===== config.mk =====
export PLATFORM = ihp-sg13g2
export DESIGN_NAME = uart_tx_arb
export DESIGN_NICKNAME = d
export VERILOG_FILES = /design/src/rtl/uart_tx_arb.sv
export SDC_FILE = /design/constraint.sdc
export NUM_CORES = 1
export LEC_CHECK = 0
export BUFFER_PORTS_ARGS = -buffer_cell sg13g2_buf_2
export CAP_MARGIN = 10
export CELL_PAD_IN_SITES_DETAIL_PLACEMENT = 1
export CELL_PAD_IN_SITES_GLOBAL_PLACEMENT = 2
export CORE_ASPECT_RATIO = 2
export CORE_UTILIZATION = 32
export CTS_CLUSTER_SIZE = 7
export DETAILED_ROUTE_END_ITERATION = 12
export HOLD_SLACK_MARGIN = 0.06
export PLACE_DENSITY_LB_ADDON = 0.1
export SYNTH_ARGS = -nofsm -noshare
export SYNTH_HDL_FRONTEND = slang
export SYNTH_SLANG_ARGS = --single-unit

===== constraint.sdc =====
create_clock -name clk -period 1.4 [get_ports clk]
set_clock_uncertainty 0.2 [all_clocks]
set_input_delay 0.21 -clock clk [delete_from_list [all_inputs] [get_ports clk]]
set_output_delay 0.21 -clock clk [all_outputs]
set_load 0.03 [all_outputs]

===== src/rtl/uart_tx_arb.sv =====
// ---------------------------------------------------------------------------
// uart_tx_arb
//   Round-robin arbiter/sequencer sharing one byte-wide UART transmitter among
//   N requesters. A grant is held for a whole packet (terminated by the byte
//   flagged req_last). Bytes are launched with a one-cycle tx_din_vld pulse and
//   pacing follows the transmitter's tx_rdy level.
//
// Parameters
//   N       : number of requesters (2..8)
//   TIMEOUT : idle cycles a grant holder may leave req_vld low mid-packet
//             before the grant is revoked (0 disables, else 1..65535)
//
// Ports
//   clk, rst    : clock, synchronous active-high reset
//   req_vld     : [N]   requester i offers a byte
//   req_data    : [N*8] byte of requester i at [8i+7:8i]
//   req_last    : [N]   offered byte ends the packet
//   req_ack     : [N]   one-cycle pulse, byte of requester i was taken
//   tx_din      : [8]   byte to transmitter (registered, held outside SEND)
//   tx_din_vld  : start pulse to transmitter (registered)
//   tx_rdy      : transmitter idle level
//   gnt_id      : index of current or last grant holder
//   busy        : state machine is not idle
//   err_timeout : one-cycle pulse when a grant is revoked by timeout
// ---------------------------------------------------------------------------
module uart_tx_arb #(
  parameter int N       = 4,
  parameter int TIMEOUT = 1000
) (
  input  logic                 clk,
  input  logic                 rst,
  input  logic [N-1:0]         req_vld,
  input  logic [N*8-1:0]       req_data,
  input  logic [N-1:0]         req_last,
  output logic [N-1:0]         req_ack,
  output logic [7:0]           tx_din,
  output logic                 tx_din_vld,
  input  logic                 tx_rdy,
  output logic [$clog2(N)-1:0] gnt_id,
  output logic                 busy,
  output logic                 err_timeout
);

  localparam int           GW      = $clog2(N);
  localparam bit           TO_EN   = (TIMEOUT != 0);
  localparam logic [15:0]  TO_LAST = 16'(TIMEOUT - 1);
  localparam logic [N-1:0] ACK_ONE = N'(1);

  typedef enum logic [2:0] {
    IDLE  = 3'd0,
    SEND  = 3'd1,
    GUARD = 3'd2,
    WAIT  = 3'd3,
    NEXT  = 3'd4
  } state_t;

  state_t         state_q, state_d;
  logic [GW-1:0]  ptr_q, ptr_d;
  logic [GW-1:0]  gnt_q, gnt_d;
  logic [7:0]     din_q, din_d;
  logic           last_q, last_d;
  logic           vld_q, vld_d;
  logic [N-1:0]   ack_q, ack_d;
  logic           busy_q, busy_d;
  logic           err_q, err_d;
  logic [15:0]    cnt_q, cnt_d;

  logic [GW:0]    pick_s;
  logic [GW-1:0]  sel_s;
  logic [7:0]     sel_data_s;
  logic           sel_last_s;

  // Round-robin search starting at ptr; returns {found, index}. The loop runs
  // from the farthest candidate back to ptr so the nearest requester wins.
  function automatic logic [GW:0] rr_pick(input logic [N-1:0] vld,
                                          input logic [GW-1:0] ptr);
    logic [GW:0]   res;
    logic [GW-1:0] idx;
    res = '0;
    for (int i = N - 1; i >= 0; i--) begin
      idx = GW'((int'(ptr) + i) % N);
      res = vld[idx] ? {1'b1, idx} : res;
    end
    return res;
  endfunction

  // Index after idx, wrapping modulo N.
  function automatic logic [GW-1:0] next_idx(input logic [GW-1:0] idx);
    logic [GW-1:0] res;
    if (idx == GW'(N - 1)) begin
      res = '0;
    end else begin
      res = idx + GW'(1);
    end
    return res;
  endfunction

  assign pick_s = rr_pick(req_vld, ptr_q);
  // In IDLE the capture source is the arbitration winner, in NEXT it is the
  // current holder; the same mux serves both capture points.
  assign sel_s      = (state_q == IDLE) ? pick_s[GW-1:0] : gnt_q;
  assign sel_data_s = req_data[{sel_s, 3'b000} +: 8];
  assign sel_last_s = req_last[sel_s];

  // Next-state and next-output computation for the sequencer.
  always_comb begin
    state_d = state_q;
    ptr_d   = ptr_q;
    gnt_d   = gnt_q;
    din_d   = din_q;
    last_d  = last_q;
    vld_d   = 1'b0;
    ack_d   = '0;
    err_d   = 1'b0;
    cnt_d   = 16'd0;
    case (state_q)
      IDLE: begin
        // tx_rdy gates a new start, so a frame still running after reset
        // is never overlapped.
        if (tx_rdy && pick_s[GW]) begin
          gnt_d   = sel_s;
          din_d   = sel_data_s;
          last_d  = sel_last_s;
          vld_d   = 1'b1;
          ack_d   = ACK_ONE << sel_s;
          state_d = SEND;
        end else begin
          state_d = IDLE;
        end
      end
      SEND: begin
        state_d = GUARD;
      end
      GUARD: begin
        // tx_rdy is still high here while the transmitter latches the byte.
        state_d = WAIT;
      end
      WAIT: begin
        if (tx_rdy) begin
          if (last_q) begin
            ptr_d   = next_idx(gnt_q);
            state_d = IDLE;
          end else begin
            state_d = NEXT;
          end
        end else begin
          state_d = WAIT;
        end
      end
      NEXT: begin
        // A byte arriving on the terminal count cycle still wins.
        if (req_vld[gnt_q]) begin
          din_d   = sel_data_s;
          last_d  = sel_last_s;
          vld_d   = 1'b1;
          ack_d   = ACK_ONE << gnt_q;
          state_d = SEND;
        end else if (TO_EN && (cnt_q == TO_LAST)) begin
          err_d   = 1'b1;
          ptr_d   = next_idx(gnt_q);
          state_d = IDLE;
        end else begin
          cnt_d   = (cnt_q == 16'hFFFF) ? cnt_q : cnt_q + 16'd1;
          state_d = NEXT;
        end
      end
      default: begin
        state_d = IDLE;
      end
    endcase
    busy_d = (state_d != IDLE);
  end

  // State and output registers with synchronous reset.
  always_ff @(posedge clk) begin
    if (rst) begin
      state_q <= IDLE;
      ptr_q   <= '0;
      gnt_q   <= '0;
      din_q   <= 8'h00;
      last_q  <= 1'b0;
      vld_q   <= 1'b0;
      ack_q   <= '0;
      busy_q  <= 1'b0;
      err_q   <= 1'b0;
      cnt_q   <= 16'd0;
    end else begin
      state_q <= state_d;
      ptr_q   <= ptr_d;
      gnt_q   <= gnt_d;
      din_q   <= din_d;
      last_q  <= last_d;
      vld_q   <= vld_d;
      ack_q   <= ack_d;
      busy_q  <= busy_d;
      err_q   <= err_d;
      cnt_q   <= cnt_d;
    end
  end

  assign req_ack     = ack_q;
  assign tx_din      = din_q;
  assign tx_din_vld  = vld_q;
  assign gnt_id      = gnt_q;
  assign busy        = busy_q;
  assign err_timeout = err_q;

endmodule

# Yosys cells after proc, flatten, opt, wreduce, memory -nomap -nowiden
# Cells that the tools add are included.
# op_classes
mux,42
shift,3
bitwise_logic,1
addsub,5
n_lt_le_gt_ge,6
n_eq_ne,13
n_reduce_logical,10
# ops
operator,n
indexed part select 32 x 6 -> 8 bit,1
two-way mux 3 bit,8
"< comparator 2 x 3 -> 1 bit, second input constant",6
"adder 16 x 1 -> 16 bit, second input constant",1
"equality test 16 x 10 -> 1 bit, second input constant",1
"equality test 16 bit, second input constant",1
two-way mux 8 bit,2
case mux 8 bit (2 select lines),1
case mux 3 bit (5 select lines),1
binary-select mux 1 bit (select 2 bit),6
two-way mux 1 bit,12
two-way mux 2 bit,6
"!= test 2 bit, second input constant",5
two-way mux 4 bit,2
case mux 4 bit (2 select lines),1
"left shift 1 x 2 -> 4 bit, first input constant",2
"equality test 3 x 2 -> 1 bit, second input constant",2
AND reduction 5 bit,1
"adder 2 x 1 -> 2 bit, second input constant",2
"adder 2 bit, second input constant",2
case mux 1 bit (2 select lines),2
case mux 2 bit (2 select lines),1
nonzero test 2 bit,2
OR reduction 4 bit,1
other kinds (11),11
# totals
register_bits,39
input_bits,43
word_cells,90

# Depth between registers and ports, before layout
# Gate-level depths: netlist of the first run.
# logic_depth
word_depth,12
depth_mapped,8

# Least setup slack after synthesis of the first run
# No wires, ideal clock.
# synth_timing
kind,reg2reg
startpoint,"reg gnt_q[1], in the netlist gnt_id[1]"
endpoint,"reg din_q[0], in the netlist tx_din[0]"
setup_time_ns,0.121
synth_period_minus_slack_ns,1.427
path_buffers,1
stages_incl_launch_ff,8
path_slack_ns,-0.027
arrival_ns,1.105
path_cell_list,dfrbpq_1 mux4_1 nand2_1 a21oi_2 nand3b_1 buf_2 a21oi_1 or3_1
# synth_via
elab_chain_len,4
# synth_lines
item,line_no,text
from (decl),59,"logic [GW-1:0] gnt_q, gnt_d;"
from (signal assigned),190,gnt_q <= gnt_d;
two-way mux 2 bit or binary-select mux 1 bit (select 2 bit) (tied branches),"101, 152",
indexed part select 32 x 6 -> 8 bit or two-way mux 1 bit (tied branches),"102, 152",
two-way mux 8 bit (tied with other cells),152,if (req_vld[gnt_q]) begin
case mux 8 bit (2 select lines) or AND reduction 3 bit (tied branches),--,
to (signal assigned),191,din_q <= din_d;
to (decl),60,"logic [7:0] din_q, din_d;"
# Several ways; a longest one is shown, not always the timed one. The select of a mux whose other input is x is not followed.
# A chain may end at the register's enable or synchronous reset.

# Final worst setup path of the first run
# layout_timing
startpoint,reg state_q[0]
endpoint,"reg din_q[5], in the netlist tx_din[5]"
# layout_via
elab_chain_len,5
# layout_lines
item,line_no,text
from (decl),57,"state_t state_q, state_d;"
from (signal assigned),188,state_q <= state_d;
logical NOT 3 bit,"101, 116",
two-way mux 2 bit,101,assign sel_s = (state_q == IDLE) ? pick_s[GW-1:0] : gnt_q;
indexed part select 32 x 6 -> 8 bit,102,"assign sel_data_s = req_data[{sel_s, 3'b000} +: 8];"
two-way mux 8 bit (on tied branches),"152, 120",
case mux 8 bit (2 select lines),116,case (state_q)
# Several ways; a longest one is shown, not always the timed one. The select of a mux whose other input is x is not followed.

==> results of run 1 <==
==> power by group through the flow <==
stage / Clock, W / Sequential (W) / Combinational [W]
after floorplan: 0 / 0.00163 / 0.000181
after global placement: 0 / 0.00160 / 0.000395
after detailed placement: 0 / 0.00160 / 0.000398
after CTS: 0.000859 / 0.00159 / 0.000409
after global routing: 0.000906 / 0.00159 / 0.000476
final: 0.000840 / 0.00159 / 0.000439
==> sequential cells by signal, summed over array words and instances (netlist names) <==
register     cells
cnt_q           16
tx_din           8
req_ack          4
state_q          3
gnt_id           2
ptr_q            2
busy             1
err_timeout      1
last_q           1
tx_din_vld       1
==> through the flow <==
step | util (%) | hold slack [ps]
global placement | 44.0 | 110
floorplan | - | 86.7
detailed placement | 44.0 | 115
CTS | 46.6 | 91.4
global route | 49.0 | 90.2
finish | 49.0 | 101
==> cell type report <==
class	count	share of cell area, %
sequential	39	30.6
tie	39	4.52
clock buffer	15	4.08
inverter	11	0.984
multi-input combinational	197	35.6
clock inverter	1	0.0869
timing repair buffer	144	24.2
==> routing by layer <==
layer,vias up,global-route usage (%)
Metal1,1292,-
Metal2,1034,21.6
Metal3,26,7.70
Metal4,0,0
Metal5,-,0
==> logic make-up (layout without fill, tap and decap cells) <==
family	count (synthesis)	in the layout	share of synthesized area (%)
AO/OA/AOI/OAI	62	62	14.9
XOR/XNOR	12	12	4.15
buffers and inverters	21	171	4.46
flip-flops	39	39	45.6
AND/OR/NAND/NOR	120	120	28.5
multiplexers	3	3	2.25
other	1	39	0.173
==> cell usage in the layout (no fill, tap or decap), types with 7 or more instances in the layout <==
master     n
buf_8     18
xor2_1     9
buf_2     74
nor2_2     9
nand3_1    7
or3_1      9
nand3b_1  19
o21ai_1   20
nor2_1    18
a21oi_2    7
buf_1     58
and2_1    10
a21oi_1   20
a22oi_1    7
inv_1     11
nand2_1    7
tiehi     39
dfrbpq_1  35
==> worst max-delay path: stages (launching register included) <==
cell and delay (ps):
dfrbpq_1 190, nor3_2 140, o21ai_1 80, a221oi_1 190, buf_8 150, nand2b_2 110
mux4_1 240, a21o_1 110
==> worst max path at each step <==
stage,from,end,cells past startpoint
after global placement,req_vld[0],tx_din[5],8
final,state_q[0],tx_din[5],7
after global routing,state_q[2],tx_din[5],7
after floorplan,req_vld[0],tx_din[5],7
after detailed placement,req_vld[2],tx_din[3],11
after CTS,ptr_q[1],gnt_id[0],9
==> timing repair <==
item                                    in CTS  in global routing
pin swaps                                    9                 35
setup buffers                                3                  7
gates resized for setup                      7                 38
endpoints found under the setup margin      29                 34
==> impl_metrics.toml, run 1 <==
[outcome]
status = "finished with violations"
failed_checks = "setup timing"

[drt]
wl_metal3_um = 3630
dr.pass1.iters = 4
vias = 2352
drc = 0
vias_per_cell = 5.27
dr.max_layer_used = "Metal4"
drt-total-wl_um = 11200
wl_metal4_um = 154
drt_iter0_drc = 122
ant_nets = 0
wl_metal2_um = 7390
avgRoutedWirePerCell_um = 25.1

[worst_setup_path]
rr_worst_depth = 7
required_ps = 1260
r2r_start = "state_q[0]"
r2r-end = "tx_din[5]"
regToRegSetupSlack_ps = -130
path_class = "reg -> reg"
end_kind = "flop"
crit_arrival_ps = 1390
start_kind = "flop"
path_max_fanout = 5

[sta]
min_period_ps = 1530
timing.setup.tns_ps = -1140
setup_viol = 12
tightest_slew_ps = 253
fmax_mhz = 655
rsz0062_at_grt = "true"
fin_crit_sh_pct = 109
relSlewSlack_pct = 89.9
drv_fanout = 0
hold_viol = 0
maxSlewViolCount = 0
setup_ws_ps = -126

[global_routing]
grt_overflow_total = 0
antenna_found_initial = 0
track_usage_pct = 6.85
grt_pass1_wl_um = 16900
grt_start_max_net_pins = 9
grt_pass1_vias = 2425

[worst_hold_path]
min-delay-start = "req_last[3]"
holdPathEnd = "last_q"
holdPathStages = 3
min_path_type = "in -> reg"

[floorplan]
ios = 60
die_h_um = 197
start_util_pct = 32.8
die_w_um = 116
core_um2 = 12800
rows = 42
dieArea_um2 = 22800
nWellTaps = 0

[logic_synthesis]
ys_seq_area_share_pct = 45.6
netlist_top_cells_area = "dfrbpq_1, nand3b_1, a21oi_1, nor2_1, o21ai_1"
ys_seq_elements = 39
synthCells = 258
yosysMostFrequentCell = "dfrbpq_1"
syn_area_um2 = 4190
synth_cell_type_count = 34
synth_common_cells = "dfrbpq_1, nor2_1, a21oi_1"
synthFlopType = "dfrbpq_1"
syn_area_per_cell_um2 = 16.3
yosys.area.top_type = "dfrbpq_1"
ys_warn_count = 1
synth_top_area_share_pct = 45.6

[power]
total_power_w = 0.00287
switching_power_w = 0.000551
p_int_w = 0.00232
pwr-share-comb_pct = 15.3
power_per_cell_area_nw_per_um2 = 458
p_seq_share_pct = 55.4
power.leakage_nw = 402
power.share.clock_pct = 29.3
irDropWorstVdd_mv = 3.22
p_sw_share_pct = 19.2

[clocking]
cts_tree = "done"
cts-root-buf = "buf_8"
cts_sinks = 39
cts_buffer_depth = 2
cts_max_level = 3
clk_latency_ps = 170
numCtsBuffers = 9
postCtsHoldBufs = 0
cts.clk_slew.worst_paths_ps = 30

[place]
place_inst = 420
place_area_um2 = 5630
pre_cts_slack_ps = -293
gp_congestion = 0.541
dp_hpwl_um = 9100
io_buffers = 59

[finish]
nFillCells = 928
seqCellArea_um2 = 1920
fin_area_um2 = 6270
final_cells = 446
layout.nets = 484
diodes = 0
area_growth_pct = 49.5
drive_gt1_share_pct = 32.3
multi_input_area_um2 = 2230

[job]
drv_cap = 0
No activity file was read; power rests on OpenSTA's default activity.
==> inputs of run 2 (changes only) <==
Settings changed: BUFFER_PORTS_ARGS -buffer_cell sg13g2_buf_2 to -buffer_cell sg13g2_buf_4.
==> impl_metrics.toml, run 2 (synthesis results as in run 1) <==
[outcome]
status = "finished with violations"
failed_checks = "setup timing"

[power]
p_int_w = 0.00233
p_sw_share_pct = 19.0
power.share.clock_pct = 29.3
switching_power_w = 0.000546
irDropWorstVdd_mv = 4.42
pwr-share-comb_pct = 15.5
power_per_cell_area_nw_per_um2 = 448
p_seq_share_pct = 55.3
power.leakage_nw = 393

[floorplan]
nWellTaps = 0
ios = 60
die_h_um = 197
dieArea_um2 = 22800
die_w_um = 116
rows = 42
core_um2 = 12800
start_util_pct = 32.8

[place]
place_area_um2 = 5910
pre_cts_slack_ps = -209
io_buffers = 59
dp_hpwl_um = 8900
gp_congestion = 0.538

[worst_setup_path]
max_stage_delay_ps = 230
start_kind = "flop"
path_class = "reg -> reg"
crit_arrival_ps = 1310
end_kind = "flop"
path_cells = "nand2b_1 > a21oi_1 > a221oi_1 > buf_8 > nand2b_2 > mux4_1 > a21o_1"
path_buf_inv = 1
crit_path_top_delay_cell = "mux4_1"
path_max_fanout = 7
crit_family = "compound AO/OA/AOI/OAI gates"
required_ps = 1260

[sta]
setup_viol = 8
fmax_mhz = 690
hold_viol = 0
maxSlewViolCount = 0
hold_ws_ps = 104
drv_fanout = 0
tightest_slew_ps = 208
setup_ws_ps = -48.6
min_period_ps = 1450
rsz0062_at_grt = "true"
fin_crit_sh_pct = 103
relSlewSlack_pct = 91.7

[finish]
regMostFlops = "cnt_q"
largest_reg_flops = 16
fin_area_um2 = 6420
nFillCells = 930
diodes = 0
final_cell_mix = "buf_4, buf_1, tiehi"
layout.nets = 484
drive_gt1_share_pct = 30.0
final_common_cell = "buf_4"
area_growth_pct = 53.1

[clocking]
cts_tree = "done"
cts_buffer_depth = 2
cts_max_level = 3
clk_latency_ps = 170
cts.clk_slew.worst_paths_ps = 30
cts-root-buf = "buf_8"
cts_sinks = 39
numCtsBuffers = 9

[drt]
wl_metal3_um = 3580
drt-total-wl_um = 10800
dr.pass1.iters = 4
ant_nets = 0
drt_iter0_drc = 131
drc = 0
vias_per_cell = 5.18
wl_metal2_um = 6900
wl_metal4_um = 296
avgRoutedWirePerCell_um = 24.2
vias = 2311

[global_routing]
grt_overflow_total = 0
antenna_found_initial = 0
grt_pass1_wl_um = 16700
track_usage_pct = 6.81
grt_pass1_vias = 2434
grt_start_max_net_pins = 9

[job]
drv_cap = 0

[worst_hold_path]
min_path_type = "in -> reg"
-- run 2: final timing paths --
check         startpoint         to  slack, ps  cells past startpoint
min          req_last[1]     last_q        100                      4
min reg2reg    cnt_q[14]  cnt_q[14]        130                      2
max reg2reg     ptr_q[1]  tx_din[5]        -50                      7
max             ptr_q[1]  tx_din[5]        -50                      7
-- run 2: repair_timing --
action                                  CTS  global route
pin swaps                                13            18
setup buffers                             6             9
gates resized for setup                  14            16
hold buffers                              0             0
endpoints found under the setup margin   23            32
-- run 2: layer usage --
layer | vias up | GRT usage [%] | part of all wire [%]
Metal5 | - | 0 | 0
Metal4 | 0 | 0 | 2.7
Metal3 | 34 | 7.98 | 33
Metal2 | 993 | 21.1 | 64
Metal1 | 1284 | - | -
-- run 2: power groups by stage --
| stage | clock (W) | combinational [W] | sequential [W] |
|---|---|---|---|
| 3_5_place_dp | 0 | 0.000420 | 0.00160 |
| 2_1_floorplan | 0 | 0.000181 | 0.00163 |
| 3_3_place_gp | 0 | 0.000417 | 0.00160 |
| 5_1_grt | 0.000924 | 0.000484 | 0.00159 |
| 6_report | 0.000841 | 0.000444 | 0.00159 |
| 4_1_cts | 0.000875 | 0.000435 | 0.00159 |
-- run 2: cell type report --
type	count	area, um^2	area share [%]
multi-input combinational	197	2200	34.4
tie	39	283	4.41
clock inverter	1	5.44	0.0848
clock buffer	15	256	3.99
inverter	11	59.9	0.933
timing repair buffer	144	1690	26.4
sequential	39	1920	29.9
-- run 2: worst register-to-register path, stage by stage (launching register included) --
cell	delay, ps
dfrbpq_2	200
nand2b_1	80
a21oi_1	60
a221oi_1	210
buf_8	140
nand2b_2	100
mux4_1	230
a21o_1	120
-- run 2: per-stage QoR --
stage	TNS [ps]	cells	utilization, %	total power [W]
3_5_place_dp	-3420	415	46.2	0.00202
3_3_place_gp	-3290	415	46.2	0.00202
6_report	-237	446	50.1	0.00287
4_1_cts	-511	437	49.0	0.00290
2_1_floorplan	-1.20	296	-	0.00181
5_1_grt	-1580	446	50.1	0.00300
==> inputs of run 3 (changes only) <==
Settings changed: CORE_MARGIN set to 25, SKIP_CTS_REPAIR_TIMING set to 1.
==> impl_metrics.toml, run 3 (synthesis results as in run 1) <==
[clocking]
clk_latency_ps = 180
cts_sinks = 39
cts_tree = "done"
cts_buffer_depth = 2
cts.clk_slew.worst_paths_ps = 30
cts-root-buf = "buf_8"
numCtsBuffers = 9
cts_max_level = 3

[drt]
vias_per_cell = 5.34
ant_nets = 0
drc = 0
avgRoutedWirePerCell_um = 25.6
vias = 2349
drt-total-wl_um = 11300
dr.pass1.iters = 4
drt_iter0_drc = 153

[worst_setup_path]
crit_path_end = "tx_din[5]"
regToRegSetupSlack_ps = -50
crit_arrival_ps = 1310
rr_worst_depth = 7
max_stage_delay_ps = 230
path_cells = "nand2b_1 > a21oi_1 > a221oi_1 > buf_8 > nand2b_2 > mux4_1 > a21o_1"
crit_family = "compound AO/OA/AOI/OAI gates"
path_class = "reg -> reg"
crit_path_top_delay_cell = "mux4_1"
critPathLaunch = "ptr_q[1]"
worstSetupPathDepth = 7
path_buf_inv = 1
required_ps = 1260
end_kind = "flop"
start_kind = "flop"
path_max_fanout = 8
r2r-end = "tx_din[5]"
r2r_start = "ptr_q[1]"

[sta]
setup_ws_ps = -53.0
tightest_slew_ps = 208
fin_crit_sh_pct = 104
min_period_ps = 1450
drv_fanout = 0
relSlewSlack_pct = 91.7
hold_viol = 0
setup_viol = 11
fmax_mhz = 688
maxSlewViolCount = 0
timing.setup.tns_ps = -313
rsz0062_at_grt = "true"

[global_routing]
track_usage_pct = 5.68
grt_start_max_net_pins = 9
grt_pass1_vias = 2552
grt_pass1_wl_um = 17300
grt_overflow_total = 0
antenna_found_initial = 0

[place]
dp_hpwl_um = 9200
io_buffers = 59
gp_congestion = 0.550
pre_cts_slack_ps = -199

[worst_hold_path]
min_path_type = "in -> reg"

[finish]
final_cell_mix = "buf_4, buf_1, tiehi"
largest_reg_flops = 16
drive_gt1_share_pct = 30.2
regMostFlops = "cnt_q"
layout.nets = 478
final_common_cell = "buf_4"
diodes = 0
fin_util_pct = 50.0
area_growth_pct = 51.9

[floorplan]
die_h_um = 212
die_w_um = 131
ios = 60
start_util_pct = 32.9
nWellTaps = 0
rows = 42
dieArea_um2 = 27700
core_um2 = 12700

[power]
power_per_cell_area_nw_per_um2 = 455
total_power_w = 0.00290
power.leakage_nw = 392
irDropWorstVdd_mv = 11.8

[job]
drv_cap = 0

[outcome]
failed_checks = "setup timing"
status = "finished with violations"
run 3: per-stage QoR:
stage / area, um^2 / hold slack, ps / cells
3_5_place_dp: 5830 / 116 / 410
2_1_floorplan: 4470 / 86.7 / 296
6_report: 6370 / 104 / 440
3_3_place_gp: 5830 / 107 / 410
4_1_cts: 6090 / 94.2 / 426
5_1_grt: 6370 / 112 / 440
run 3: how the worst min path moves through the flow:
stage	from	to	slack, ps	cells after the start
final	req_last[3]	last_q	100	3
after global routing	req_last[3]	last_q	110	3
after CTS	req_last[3]	last_q	90	3
after detailed placement	cnt_q[15]	cnt_q[15]	120	2
after global placement	cnt_q[15]	cnt_q[15]	110	2
after floorplan	cnt_q[15]	cnt_q[15]	90	2
run 3: where the power goes:
| group | internal, W | switching, W |
|---|---|---|
| Combinational | 0.000248 | 0.000209 |
| Sequential | 0.00157 | 0.0000170 |
| Clock | 0.000522 | 0.000329 |
run 3: tightest hold or removal path: cells and delay by family:
| kind | cells | cell delay, ps |
|---|---|---|
| AO/OA/AOI/OAI | 2 | 170 |
| buffers and inverters | 1 | 60 |
run 3: metal layers:
layer   track usage, %  vias up  wire length (um)
Metal1               -     1276                 -
Metal5               0        -                 0
Metal4               0        0               181
Metal2            15.9     1041              6970
Metal3            7.76       32              4130
run 3: layout make-up:
| class | instances | area, um^2 |
|---|---|---|
| fillers | 937 | 6360 |
| multi-input cells | 197 | 2170 |
| flip-flops and latches | 39 | 1920 |
| repair buffers | 138 | 1670 |
| tie cells | 39 | 283 |
| clock buffers | 15 | 256 |
| inverters | 11 | 61.7 |
| clock inverters | 1 | 5.44 |
